<file path="src/rtl/data_bus_pkg.sv">
// Shared types and default constants for the relay-style data bus controller.
// The state encoding and parameter defaults live here so every block agrees on them.
package data_bus_pkg;

    localparam int DEF_DATA_BUS_WIDTH = 8;
    localparam int DEF_NUM_SRC        = 9;
    localparam int DEF_NUM_DST        = 13;
    localparam int DEF_SETTLE_CYCLES  = 2;
    localparam int MAX_SETTLE_CYCLES  = 15;
    localparam int SETTLE_CNT_W       = 4;

    typedef enum logic [2:0] {
        ST_IDLE    = 3'd0,
        ST_SELECT  = 3'd1,
        ST_SETTLE  = 3'd2,
        ST_LOAD    = 3'd3,
        ST_RELEASE = 3'd4
    } bus_state_t;

    // Index width for n items; never narrower than one bit.
    function automatic int idx_width(input int n);
        return (n > 1) ? $clog2(n) : 1;
    endfunction

endpackage

</file>
<file path="src/rtl/data_bus_ctrl_if.sv">
// Request handshake plus bus-side signals of the data bus controller.
// master = requester/bus environment, slave = controller.
interface data_bus_ctrl_if
    import data_bus_pkg::*;
#(
    parameter int DATA_BUS_WIDTH = DEF_DATA_BUS_WIDTH,
    parameter int NUM_SRC        = DEF_NUM_SRC,
    parameter int NUM_DST        = DEF_NUM_DST
);
    localparam int SRC_W = idx_width(NUM_SRC);
    localparam int DST_W = idx_width(NUM_DST);

    logic                              req_valid;
    logic                              req_ready;
    logic [SRC_W-1:0]                  req_src;
    logic [DST_W-1:0]                  req_dst;
    logic [NUM_SRC*DATA_BUS_WIDTH-1:0] src_data;
    logic [NUM_SRC-1:0]                src_sel;
    logic [NUM_DST-1:0]                dst_load;
    logic [DATA_BUS_WIDTH-1:0]         bus_data;
    logic                              busy;
    logic                              xfer_done;
    logic                              err_bad_sel;
    logic                              err_clr;

    modport master (
        output req_valid, req_src, req_dst, src_data, err_clr,
        input  req_ready, src_sel, dst_load, bus_data, busy, xfer_done, err_bad_sel
    );

    modport slave (
        input  req_valid, req_src, req_dst, src_data, err_clr,
        output req_ready, src_sel, dst_load, bus_data, busy, xfer_done, err_bad_sel
    );

endinterface

</file>
<file path="src/rtl/data_bus_settle_timer.sv">
// Loadable down-counter that times the relay settle interval.
// Holds at zero; zero flag is combinational from the count register.
module data_bus_settle_timer #(
    parameter int CNT_W = 4
) (
    input  logic             clk,
    input  logic             rst,
    input  logic             load,
    input  logic [CNT_W-1:0] load_value,
    input  logic             count,
    output logic             zero
);

    logic [CNT_W-1:0] count_reg;
    logic [CNT_W-1:0] count_next;

    always_comb begin
        count_next = count_reg;
        if (load) begin
            count_next = load_value;
        end else if (count && (count_reg != '0)) begin
            count_next = count_reg - 1'b1;
        end
    end

    always_ff @(posedge clk) begin
        if (rst) begin
            count_reg <= '0;
        end else begin
            count_reg <= count_next;
        end
    end

    assign zero = (count_reg == '0);

endmodule

</file>
<file path="src/rtl/data_bus_ctrl.sv">
// Single-master data bus sequencer: select a source, let relays settle,
// strobe one destination, then release the bus before the next transfer.
module data_bus_ctrl
    import data_bus_pkg::*;
#(
    parameter int DATA_BUS_WIDTH = DEF_DATA_BUS_WIDTH,
    parameter int NUM_SRC        = DEF_NUM_SRC,
    parameter int NUM_DST        = DEF_NUM_DST,
    parameter int SETTLE_CYCLES  = DEF_SETTLE_CYCLES
) (
    input logic           clk,
    input logic           rst,
    data_bus_ctrl_if.slave bif
);

    localparam int SRC_W = idx_width(NUM_SRC);
    localparam int DST_W = idx_width(NUM_DST);
    localparam int CNT_W = SETTLE_CNT_W;
    localparam int W     = DATA_BUS_WIDTH;

    // The first settle cycle is spent at count N-1, so SETTLE lasts exactly N cycles.
    localparam logic [CNT_W-1:0] SETTLE_LOAD =
        (SETTLE_CYCLES > 0) ? CNT_W'(SETTLE_CYCLES - 1) : '0;

    bus_state_t       state_reg;
    bus_state_t       state_next;
    logic [SRC_W-1:0] src_idx_reg;
    logic [SRC_W-1:0] src_idx_next;
    logic [DST_W-1:0] dst_idx_reg;
    logic [DST_W-1:0] dst_idx_next;
    logic             err_reg;
    logic             err_next;

    logic             req_bad;
    logic             bad_sel;
    logic             timer_load;
    logic             timer_count;
    logic             timer_zero;
    logic             drive;
    logic             load_phase;

    logic [NUM_SRC-1:0] sel_vec;
    logic [NUM_DST-1:0] load_vec;
    logic [W-1:0]       slice_gated [NUM_SRC];
    logic [W-1:0]       bus_acc;

    assign req_bad = (int'(bif.req_src) >= NUM_SRC) || (int'(bif.req_dst) >= NUM_DST);

    always_comb begin
        state_next   = state_reg;
        src_idx_next = src_idx_reg;
        dst_idx_next = dst_idx_reg;
        timer_load   = 1'b0;
        timer_count  = 1'b0;
        bad_sel      = 1'b0;
        unique case (state_reg)
            ST_IDLE: begin
                if (bif.req_valid) begin
                    // A bad index is consumed here and never reaches the bus.
                    if (req_bad) begin
                        bad_sel = 1'b1;
                    end else begin
                        src_idx_next = bif.req_src;
                        dst_idx_next = bif.req_dst;
                        state_next   = ST_SELECT;
                    end
                end
            end
            ST_SELECT: begin
                if (SETTLE_CYCLES > 0) begin
                    timer_load = 1'b1;
                    state_next = ST_SETTLE;
                end else begin
                    state_next = ST_LOAD;
                end
            end
            ST_SETTLE: begin
                if (timer_zero) begin
                    state_next = ST_LOAD;
                end else begin
                    timer_count = 1'b1;
                end
            end
            ST_LOAD: begin
                state_next = ST_RELEASE;
            end
            ST_RELEASE: begin
                state_next = ST_IDLE;
            end
            default: begin
                state_next = ST_IDLE;
            end
        endcase
    end

    // Set has priority so an error arriving with a clear is not lost.
    always_comb begin
        err_next = err_reg;
        if (bif.err_clr) begin
            err_next = 1'b0;
        end
        if (bad_sel) begin
            err_next = 1'b1;
        end
    end

    always_ff @(posedge clk) begin
        if (rst) begin
            state_reg   <= ST_IDLE;
            src_idx_reg <= '0;
            dst_idx_reg <= '0;
            err_reg     <= 1'b0;
        end else begin
            state_reg   <= state_next;
            src_idx_reg <= src_idx_next;
            dst_idx_reg <= dst_idx_next;
            err_reg     <= err_next;
        end
    end

    data_bus_settle_timer #(
        .CNT_W (CNT_W)
    ) u_settle_timer (
        .clk        (clk),
        .rst        (rst),
        .load       (timer_load),
        .load_value (SETTLE_LOAD),
        .count      (timer_count),
        .zero       (timer_zero)
    );

    assign drive      = (state_reg == ST_SELECT) || (state_reg == ST_SETTLE) ||
                        (state_reg == ST_LOAD);
    assign load_phase = (state_reg == ST_LOAD);

    genvar gi;
    generate
        for (gi = 0; gi < NUM_SRC; gi++) begin : g_src
            assign sel_vec[gi]     = drive && (src_idx_reg == SRC_W'(gi));
            assign slice_gated[gi] = sel_vec[gi] ? bif.src_data[gi*W +: W] : '0;
        end
        for (gi = 0; gi < NUM_DST; gi++) begin : g_dst
            assign load_vec[gi] = load_phase && (dst_idx_reg == DST_W'(gi));
        end
    endgenerate

    // Wired-OR of the gated slices; an undriven bus reads as zero.
    always_comb begin
        bus_acc = '0;
        for (int i = 0; i < NUM_SRC; i++) begin
            bus_acc = bus_acc | slice_gated[i];
        end
    end

    assign bif.req_ready   = (state_reg == ST_IDLE);
    assign bif.busy        = (state_reg != ST_IDLE);
    assign bif.src_sel     = sel_vec;
    assign bif.dst_load    = load_vec;
    assign bif.bus_data    = bus_acc;
    assign bif.xfer_done   = load_phase;
    assign bif.err_bad_sel = err_reg;

endmodule

</file>
<file path="src/flat_wrapper.sv">
// flat-port wrapper written by rule: the top's interface ports become plain ports
module data_bus_ctrl_flat import data_bus_pkg::*;
#(
    parameter int DATA_BUS_WIDTH = DEF_DATA_BUS_WIDTH,
    parameter int NUM_SRC        = DEF_NUM_SRC,
    parameter int NUM_DST        = DEF_NUM_DST,
    parameter int SETTLE_CYCLES  = DEF_SETTLE_CYCLES
)
  (clk, rst, bif_req_valid, bif_req_src, bif_req_dst, bif_src_data, bif_err_clr, bif_req_ready, bif_src_sel, bif_dst_load, bif_bus_data, bif_busy, bif_xfer_done, bif_err_bad_sel);
  data_bus_ctrl_if #(.DATA_BUS_WIDTH(DATA_BUS_WIDTH), .NUM_SRC(NUM_SRC), .NUM_DST(NUM_DST)) bif_i ();
  input logic clk;
  input logic rst;
  input wire logic [$bits(bif_i.req_valid)-1:0] bif_req_valid;
  input wire logic [$bits(bif_i.req_src)-1:0] bif_req_src;
  input wire logic [$bits(bif_i.req_dst)-1:0] bif_req_dst;
  input wire logic [$bits(bif_i.src_data)-1:0] bif_src_data;
  input wire logic [$bits(bif_i.err_clr)-1:0] bif_err_clr;
  output wire logic [$bits(bif_i.req_ready)-1:0] bif_req_ready;
  output wire logic [$bits(bif_i.src_sel)-1:0] bif_src_sel;
  output wire logic [$bits(bif_i.dst_load)-1:0] bif_dst_load;
  output wire logic [$bits(bif_i.bus_data)-1:0] bif_bus_data;
  output wire logic [$bits(bif_i.busy)-1:0] bif_busy;
  output wire logic [$bits(bif_i.xfer_done)-1:0] bif_xfer_done;
  output wire logic [$bits(bif_i.err_bad_sel)-1:0] bif_err_bad_sel;
  assign bif_i.req_valid = bif_req_valid;
  assign bif_i.req_src = bif_req_src;
  assign bif_i.req_dst = bif_req_dst;
  assign bif_i.src_data = bif_src_data;
  assign bif_i.err_clr = bif_err_clr;
  assign bif_req_ready = bif_i.req_ready;
  assign bif_src_sel = bif_i.src_sel;
  assign bif_dst_load = bif_i.dst_load;
  assign bif_bus_data = bif_i.bus_data;
  assign bif_busy = bif_i.busy;
  assign bif_xfer_done = bif_i.xfer_done;
  assign bif_err_bad_sel = bif_i.err_bad_sel;
  data_bus_ctrl #(.DATA_BUS_WIDTH(DATA_BUS_WIDTH), .NUM_SRC(NUM_SRC), .NUM_DST(NUM_DST), .SETTLE_CYCLES(SETTLE_CYCLES)) u_core (.clk(clk), .rst(rst), .bif(bif_i));
endmodule
</file>
<file path="config.mk">
export PLATFORM = asap7
export DESIGN_NAME = data_bus_ctrl_flat
export DESIGN_NICKNAME = d
export VERILOG_FILES = /design/src/rtl/data_bus_pkg.sv /design/src/rtl/data_bus_ctrl_if.sv /design/src/rtl/data_bus_settle_timer.sv /design/src/rtl/data_bus_ctrl.sv /design/src/flat_wrapper.sv
export SDC_FILE = /design/constraint.sdc
export NUM_CORES = 1
export LEC_CHECK = 0
export BUFFER_PORTS_ARGS = -buffer_cell BUFx2_ASAP7_75t_R
export CORE_AREA = 2 2 9.7 9.9
export CORNER = BC
export CTS_CLUSTER_DIAMETER = 10
export DETAILED_ROUTE_END_ITERATION = 12
export DIE_AREA = 0 0 11.7 11.9
export GPL_TIMING_DRIVEN = 1
export PLACE_DENSITY = 0.77
export SLEW_MARGIN = 30
export SYNTH_ARGS = -nofsm -noshare
export SYNTH_HDL_FRONTEND = slang
export SYNTH_SLANG_ARGS = --single-unit
export TNS_END_PERCENT = 5
</file>
<file path="constraint.sdc">
# times in ps, capacitances in fF
create_clock -name clk -period 149 [get_ports clk]
set_input_delay 7.45 -clock clk [delete_from_list [all_inputs] [get_ports clk]]
set_output_delay 7.45 -clock clk [all_outputs]
set_load 2 [all_outputs]
</file>
Word-level counts from Yosys, hierarchy flattened
Cells that the tools add are included.
Widths: inputs -> output; s select.
{"block": "op_classes", "addsub": 1, "order_cmp": 2, "reduce_logical": 37, "bitwise_logic": 9, "mux": 23, "n_eq_ne": 26}
{"operator": "$mux 8", "n": 9}
{"operator": "$or 8x8->8", "n": 8}
{"operator": "$eq 4x3->1 const B", "n": 8}
{"operator": "$eq 4x4->1 const B", "n": 6}
{"operator": "$logic_and 1x1->1", "n": 23}
{"operator": "$eq 4x2->1 const B", "n": 4}
{"operator": "$logic_not 4->1", "n": 3}
{"operator": "$pmux 3 s4", "n": 1}
{"operator": "$mux 1", "n": 10}
{"operator": "$mux 3", "n": 3}
{"operator": "$eq 4x1->1 const B", "n": 2}
{"operator": "$ge 4x4->1 const B", "n": 2}
{"operator": "$eq 3x2->1 const B", "n": 2}
{"operator": "$reduce_and 3->1", "n": 2}
{"operator": "$ne 2x2->1 const B", "n": 2}
{"operator": "$reduce_bool 2->1", "n": 2}
{"operator": "$reduce_bool 4->1", "n": 1}
{"operator": "$sub 4x1->4 const B", "n": 1}
{"operator": "$eq 3x1->1 const B", "n": 1}
{"operator": "$logic_not 3->1", "n": 1}
{"operator": "$logic_or 1x1->1", "n": 3}
{"operator": "$reduce_bool 3->1", "n": 1}
{"operator": "$ne 2x1->1 const B", "n": 1}
{"operator": "$reduce_or 2->1", "n": 1}
{"operator": "$not 1->1", "n": 1}
{"block": "word_totals", "word_cells": 104, "out_inout_bits": 34, "inputBits": 84, "regBits": 16}

Depth between registers and ports, before layout
Gate-level depths: netlist of run 1.
{"block": "logic_depth", "ltp_word": 13, "ltp_mapped": 7, "ltp_nobuf": 5}

Cells and area by module
From an unflattened synthesis of run 1, not the netlist that was laid out.
{"block": "unflattened", "cells_unflattened": 204, "hier_area_um2": 23.270}
{"module": "data_bus_ctrl", "cells_each": 178, "seq_area_each_um2": 3.499, "instances": 1, "area_per_inst_um2": 19.873}
{"module": "data_bus_settle_timer", "cells_each": 26, "seq_area_each_um2": 1.166, "instances": 1, "area_per_inst_um2": 3.397}

Least setup slack after synthesis of run 1
No wires, ideal clock.
{"block": "synth_path", "path_type": "register to output", "start": "reg u_core.state_reg[1]", "end": "out bif_bus_data[4]", "n_path_buf": 1, "arrival_time_ps": 163.4, "slack_ps": -21.8, "path_stages_with_launch": 7, "required_ps": 141.6, "cell_sequence": "DFFHQNx1 > NAND2x1 > AND3x1 > AND3x1 > BUFx4f > AO222x2 > AO221x2"}
{"block": "synth_via", "word_cells_on_any_way": 31, "classes_between": "3 x eq/ne; 9 x mux; 8 x bitwise; 11 x reduce/logical"}
{"item": "from (decl)", "line": "data_bus_ctrl.sv:25", "text": "bus_state_t state_reg;"}
{"item": "from (signal assigned)", "line": "data_bus_ctrl.sv:114", "text": "state_reg <= state_next;"}
{"item": "$eq 3x1->1 or $eq 3x2->1 (tied branches)", "line": "data_bus_ctrl.sv:132", "text": "assign drive = (state_reg == ST_SELECT) || (state_reg == ST_SETTLE) ||"}
{"item": "$logic_or 1x1->1", "line": "data_bus_ctrl.sv:132"}
{"item": "$logic_or 1x1->1 (*)", "line": "data_bus_ctrl.sv:132"}
{"item": "$logic_and 1x1->1 (*)", "line": "data_bus_ctrl.sv:139", "text": "assign sel_vec[gi] = drive && (src_idx_reg == SRC_W'(gi));"}
{"item": "named net bif_src_sel[8]", "line": "flat_wrapper.sv:19", "text": "output wire logic [$bits(bif_i.src_sel)-1:0] bif_src_sel;"}
{"item": "$mux 8 (*)", "line": "data_bus_ctrl.sv:140", "text": "assign slice_gated[gi] = sel_vec[gi] ? bif.src_data[gi*W +: W] : '0;"}
{"item": "$or 8x8->8 (*)", "line": "data_bus_ctrl.sv:151", "text": "bus_acc = bus_acc | slice_gated[i];"}
{"item": "to (decl)", "line": "flat_wrapper.sv:21", "text": "output wire logic [$bits(bif_i.bus_data)-1:0] bif_bus_data;"}
Mark *: on every way through the listed nets, which the timed path passes. The rest lies on a longest branch.

Final worst setup path of run 1
{"block": "layout_path", "start": "reg u_core.src_idx_reg[1]", "end": "out bif_bus_data[4]"}
{"block": "layout_via", "elab_chain_len": 11, "word_cells_on_any_way": 35, "classes_between": "8 x eq/ne; 9 x mux; 8 x bitwise; 10 x reduce/logical"}
{"item": "from (decl)", "line": "data_bus_ctrl.sv:27", "text": "logic [SRC_W-1:0] src_idx_reg;"}
{"item": "from (signal assigned)", "line": "data_bus_ctrl.sv:115", "text": "src_idx_reg <= src_idx_next;"}
{"item": "$eq 4x1->1 or $logic_not 4->1 (tied branches)", "line": "data_bus_ctrl.sv:139"}
{"item": "$logic_and 1x1->1", "line": "data_bus_ctrl.sv:139"}
{"item": "$mux 8", "line": "data_bus_ctrl.sv:140"}
{"item": "$or 8x8->8 (7 in series)", "line": "data_bus_ctrl.sv:151"}
{"item": "$or 8x8->8 (*)", "line": "data_bus_ctrl.sv:151"}
Mark *: on every way between the ends. The rest lies on a longest branch, timed or not.

==> impl_metrics.yaml, run 1 <==
logic_synthesis:
  syn-mean-instance-area_um2: 0.1123
  synth_flop_cell: "DFFHQNx1"
  synth_area_um2: 23.02
  synth_warnings: 1
  syn_nets: 289
  synth_top_area_share_pct: 20.27
  synth_area_leaders: "DFFHQNx1 20%, AO21x1 12%, AND2x2 10%, AO22x1 8.0%, AND3x1 5.7%"
  async_flop_share_pct: 0
  synth.largest_area_cell: "DFFHQNx1"
  synth_seq_cells: 16
  ys_types: 30
  postSynthCellCount: 205
  seq_area_frac_synth_pct: 20.27
clock_tree:
  htree_levels: 1
  cts.clk_slew.worst_paths_ps: 20
  clkSinkCount: 16
  clockBufferDepth: 2
  cts_tree: "built"
  numCtsBuffers: 3
  root_buffer: "BUFx2"
  clk_latency_ps: 32
global_route:
  track_usage_pct: 7.223
  grt_max_degree: 14
  grt_pass1_vias: 2601
  grt_first_pass_wirelength_um: 1283
  overflow: 0
timing:
  fin_ws_ps: -73.70
  setup_viol: 42
  final_max_slew_viol_count: 0
  tightest_slew_ps: 53.90
  setup_tns_ps: -1487
  finalHoldViolCount: 0
  finalCritPeriodShare_pct: 149.5
  skew_ps: 1.959
  fmax_ghz: 4.490
  relSlewSlack_pct: 83.16
  hold_ws_ps: 2.031
  rsz0062_at_grt: "yes"
  fin_crit_ps: 222.7
die:
  die_h_um: 11.90
  start_util_pct: 40.00
  io-pin-count: 118
  num_rows: 28
  die_area_um2: 139.2
  die_w_um: 11.70
  core-area_um2: 57.56
placed_design:
  port_buffers: 117
  routabilityCongestion: 0.5841
  place_area_um2: 35.43
  dp.cells: 403
  dp_slack_ps: -37.65
  hpwl_um: 760.2
worst_setup_path:
  critPathLaunchType: "register"
  crit_fanout: 10
  reg2reg_slack_ps: -7
  critPathCaptureType: "output port"
  worstPathRequired_ps: 142
  crit_family: "compound AO/OA/AOI/OAI gates"
  cp_slowest_cell: "DFFHQNx1"
  critPathBufInv: 2
  r2r_end: "u_core.u_settle_timer.count_reg[2]$_SDFFE_PP0P_"
  path_class: "reg2out"
  crit_chain: "BUFx6f -> AND2x4 -> AO22x1 -> AO21x1 -> AO222x2 -> AO221x2 -> BUFx3"
  r2r_cells: 5
  worstPathArrival_ps: 215
  max_stage_delay_ps: 43
  r2r_start: "u_core.state_reg[2]$_SDFFE_PP0P_"
outcome:
  status: "finished with violations"
  violations: "negative setup slack"
cells_and_area:
  n_antenna_cell: 0
  postLayoutCoreUtil_pct: 65.25
  drive_above_1_share_pct: 65.10
  area_delta_synth_final_pct: 63.14
  final_area_um2: 37.56
  stdcell_count: 417
  nets: 447
  nFillCells: 331
detailed_routing:
  drt_first_pass_iters: 3
  vias: 2676
  route.detailed.drc: 0
  ant_nets: 0
  drt_iter0_markers: 87
  wl_um: 870
  avgViaCountPerCell: 6.417
  avgRoutedWirePerCell_um: 2.086
pwr:
  powerDensity_nw_per_um2: 16340
  leakagePower_nw: 26.74
  p_total_mw: 0.6137
  ir_drop_mv: 3.887
hold_path:
  hp-class: "in2reg"
  hp-start: "bif_err_clr"
  hold_depth: 4
  hold_end: "u_core.bif.err_bad_sel$_SDFFE_PP0P_"
job:
  drv_cap: 0
==> cell usage after synthesis, types with 2 or more instances <==
cell type  number
DFFHQNx1       16
AND4x1          3
AOI21x1         2
INVx1          20
AND2x2         27
BUFx2           8
AO21x1         32
NAND2x1         5
BUFx3           3
AND5x1          4
AO221x1         3
OR3x1           8
AO221x2         3
AND2x4          4
AO22x1         14
BUFx4f          2
OA21x2          3
NOR2x1          6
OR2x2           2
AO32x1          3
OA211x2        10
AND3x1         15
AO222x2         5
==> metal layers <==
metal	up-vias	track usage (%)	wire length (um)
M4	82	2.126	82
M2	1318	12.89	271
M6	0	0	0
M1	1070	-	-
M7	-	0	0
M5	0	6.755	141
M3	206	13.92	374
==> what timing repair did <==
| item | 4_1_cts | 5_1_grt |
|---|---|---|
| setup buffers | 1 | 0 |
| pin swaps | 9 | 4 |
| gates resized for setup | 31 | 8 |
| endpoints found under the setup margin | 42 | 44 |
| endpoints found under the hold margin | 11 | 0 |
| hold buffers | 10 | 0 |
==> layout make-up <==
cell class / instances / area, um^2 / share of cell area, %
multi-input combinational: 153 / 16.50 / 43.94
timing repair buffer: 168 / 13.59 / 36.18
sequential: 16 / 4.680 / 12.46
clock buffer: 3 / 0.2187 / 0.5823
inverter: 21 / 0.9331 / 2.484
tap: 56 / 1.633 / 4.348
==> cells by family (layout without fill, tap and decap cells) <==
logic type      Yosys count  after routing  synth area share (%)
compound gates           77             77                 38.25
xor+xnor                  1              1                0.6966
buf+inv                  36            192                 10.51
flops                    16             16                 20.27
simple gates             75             75                 30.27
==> cell usage in the layout (no fill, tap or decap), types with 2 or more instances in the layout <==
| master | synthesis | final |
|---|---|---|
| BUFx2 | 8 | 107 |
| BUFx3 | 3 | 57 |
| AO21x1 | 32 | 32 |
| AND2x2 | 27 | 26 |
| INVx1 | 20 | 20 |
| DFFHQNx1 | 16 | 15 |
| AND3x1 | 15 | 13 |
| AO22x1 | 14 | 13 |
| OA211x2 | 10 | 10 |
| OR3x1 | 8 | 8 |
| BUFx6f | 1 | 7 |
| NOR2x1 | 6 | 6 |
| AND2x4 | 4 | 5 |
| AO222x2 | 5 | 5 |
| NAND2x1 | 5 | 4 |
| AO32x1 | 3 | 3 |
| AO221x1 | 3 | 3 |
| AO221x2 | 3 | 3 |
| AND5x1 | 4 | 3 |
| OA21x2 | 3 | 3 |
| AND4x2 | 0 | 2 |
| AND3x4 | 0 | 2 |
| OR2x2 | 2 | 2 |
| AOI21x1 | 2 | 2 |
==> power breakdown <==
| part | switching [mW] | total (mW) | internal (mW) |
|---|---|---|---|
| Sequential | 0.00955 | 0.188 | 0.178 |
| Combinational | 0.140 | 0.349 | 0.209 |
| Clock | 0.0497 | 0.0772 | 0.0275 |
| Total | 0.199 | 0.614 | 0.415 |
==> how the worst max path moves through the flow <==
| stage | startpoint | endpoint | slack [ps] | cells after the start |
|---|---|---|---|---|
| final | u_core.src_idx_reg[1]$_SDFFE_PP0P_ | bif_bus_data[4] | -74 | 7 |
| after floorplan | u_core.state_reg[0]$_SDFFE_PP0P_ | bif_bus_data[4] | -19 | 6 |
| after detailed placement | u_core.src_idx_reg[1]$_SDFFE_PP0P_ | bif_bus_data[1] | -38 | 8 |
| after global placement | u_core.src_idx_reg[1]$_SDFFE_PP0P_ | bif_bus_data[1] | -36 | 8 |
| after CTS | u_core.src_idx_reg[1]$_SDFFE_PP0P_ | bif_bus_data[4] | -72 | 7 |
| after global routing | u_core.src_idx_reg[1]$_SDFFE_PP0P_ | bif_bus_data[1] | -79 | 8 |
==> worst register-to-register path: stages (launching register included) <==
cell	delay, ps
DFFHQNx1	50
BUFx3	20
AND3x1	23
AND3x1	22
AND3x1	18
OA21x2	15
(Power assumes the default switching activity.)
==> run 2, diff against run 1 <==
- CORE_AREA: 2 2 9.7 9.9 -> 2 2 10.9 11.1
- DIE_AREA: 0 0 11.7 11.9 -> 0 0 12.9 13.1
- PLACE_DENSITY: 0.77 -> default
==> impl_metrics.yaml, run 2 (synthesis results as in run 1) <==
outcome:
  status: "finished with violations"
  violations: "negative setup slack"
placed_design:
  hpwl_um: 776.2
  dp_slack_ps: -40.51
  port_buffers: 117
  routabilityCongestion: 0.5772
timing:
  rsz0062_at_grt: "yes"
  setup_viol: 42
  finalCritPeriodShare_pct: 153.8
  final_max_slew_viol_count: 0
  tightest_slew_ps: 51.79
  fmax_ghz: 4.364
  finalHoldViolCount: 0
  fin_crit_ps: 229.2
  relSlewSlack_pct: 83.81
  skew_ps: 2.402
  hold_ws_ps: 2.268
  fin_ws_ps: -80.16
  setup_tns_ps: -1580
detailed_routing:
  wl_m2_um: 348
  wl_um: 903
  drt_first_pass_iters: 3
  avgRoutedWirePerCell_um: 2.100
  wl_m4_um: 131
  route.detailed.drc: 0
  vias: 2654
  avgViaCountPerCell: 6.172
  route.m3.wl_um: 371
  ant_nets: 0
  drt_iter0_markers: 91
job:
  drv_cap: 0
clock_tree:
  clk_latency_ps: 32
  cts_tree: "built"
  clockBufferDepth: 2
  root_buffer: "BUFx2"
  clkSinkCount: 16
  numCtsBuffers: 3
  htree_levels: 1
  cts.clk_slew.worst_paths_ps: 21
global_route:
  grt_first_pass_wirelength_um: 1336
  grt_max_degree: 14
  overflow: 0
  grt_pass1_vias: 2492
  track_usage_pct: 6.141
die:
  die_w_um: 12.90
  io-pin-count: 118
  start_util_pct: 29.36
  die_area_um2: 169.0
  die_h_um: 13.10
  num_rows: 33
  core-area_um2: 78.43
pwr:
  comb_power_share_pct: 56.1
  p_sw_mw: 0.2069
  leakagePower_nw: 27.74
  ir_drop_mv: 3.809
  powerDensity_nw_per_um2: 16750
  p_seq_share_pct: 29.0
  swShare_pct: 31.89
  internal_power_mw: 0.4419
  power_frac_clock_pct: 14.8
worst_setup_path:
  critPathLaunchType: "register"
  crit_fanout: 10
  max_stage_delay_ps: 48
  crit_family: "compound AO/OA/AOI/OAI gates"
  worstPathArrival_ps: 222
  crit_start: "u_core.src_idx_reg[1]$_SDFFE_PP0P_"
  worstPathRequired_ps: 142
  critPathCaptureType: "output port"
  crit_chain: "BUFx6f -> AND2x4 -> AO22x1 -> AO21x1 -> AO222x2 -> AO221x2 -> BUFx3"
  r2r_start: "u_core.state_reg[2]$_SDFFE_PP0P_"
  r2r_end: "u_core.u_settle_timer.count_reg[2]$_SDFFE_PP0P_"
  path_class: "reg2out"
  reg2reg_slack_ps: -7
  cp_slowest_cell: "DFFHQNx1"
  r2r_cells: 5
  critPathBufInv: 2
hold_path:
  hp-class: "in2reg"
  hold_end: "u_core.bif.err_bad_sel$_SDFFE_PP0P_"
  hold_depth: 4
  hp-start: "bif_err_clr"
cells_and_area:
  drive_above_1_share_pct: 65.93
  final_common_cell: "BUFx2"
  nets: 449
  mostFrequentLayoutCells: "104 x BUFx2, 59 x BUFx3, 32 x AO21x1"
  n_antenna_cell: 0
  nFillCells: 445
  area_delta_synth_final_pct: 68.27
run 2: cell types whose count changed in the layout (fill, tap and decap cells not counted), moves of 2 or more:
| cell | change |
|---|---|
| BUFx2 | -3 |
| AND2x2 | -4 |
| BUFx3 | +2 |
| AND2x4 | +4 |
| INVx1 | -2 |
| BUFx6f | +3 |
run 2: how the worst max path moves through the flow:
| stage | endpoint | slack (ps) | cells after the start |
|---|---|---|---|
| after floorplan | bif_bus_data[4] | -19 | 6 |
| after global placement | bif_bus_data[4] | -39 | 7 |
| after detailed placement | bif_bus_data[0] | -41 | 7 |
| after CTS | bif_bus_data[0] | -79 | 7 |
| after global routing | bif_bus_data[4] | -87 | 7 |
| final | bif_bus_data[4] | -80 | 7 |
run 2: metal layers:
metal	track usage [%]	part of all wire, %	up-vias
M7	0	0	-
M6	0	0	0
M5	1.988	5.8	0
M4	2.687	15	40
M3	11.21	41	197
M2	14.18	39	1342
M1	-	-	1075
run 2: metrics by stage:
stage / area, um^2 / util [%] / power [mW] / cells
global route: 38.74 / 49.40 / 0.6709 / 430
CTS: 38.11 / 48.60 / 0.6390 / 428
global placement: 35.87 / 45.73 / 0.5261 / 414
detailed placement: 35.87 / 45.73 / 0.5275 / 414
finish: 38.74 / 49.40 / 0.6488 / 430
floorplan: 23.05 / - / 0.4032 / 205
run 2: power by group through the flow:
stage	Sequential (mW)	Clock (mW)	Combinational, mW
after floorplan	0.193	0	0.210
after global placement	0.193	0	0.333
after detailed placement	0.193	0	0.334
after CTS	0.188	0.0972	0.354
after global routing	0.189	0.102	0.379
final	0.188	0.0961	0.364
run 2: cell type report:
cell class | instances | area [um^2] | area share [%]
Tap cell | 66 | 1.925 | 4.968
Sequential cell | 16 | 4.680 | 12.08
Multi-Input combinational cell | 153 | 16.84 | 43.47
Clock buffer | 4 | 0.3353 | 0.8656
Inverter | 21 | 0.9769 | 2.522
Timing Repair Buffer | 170 | 13.98 | 36.09
run 2: what timing repair did:
item                                    in CTS  in global routing
pin swaps                                    9                  7
hold buffers                                10                  0
gates resized for setup                     39                 14
setup buffers                                0                  2
endpoints found under the setup margin      42                 44
hold endpoints to repair                    11                  0
run 2: worst reg2reg max path: stages, from the launching register on:
cell and delay [ps]:
DFFHQNx1 49, BUFx3 20, AND3x1 24, AND3x1 22, AND3x1 18, OA21x2 16
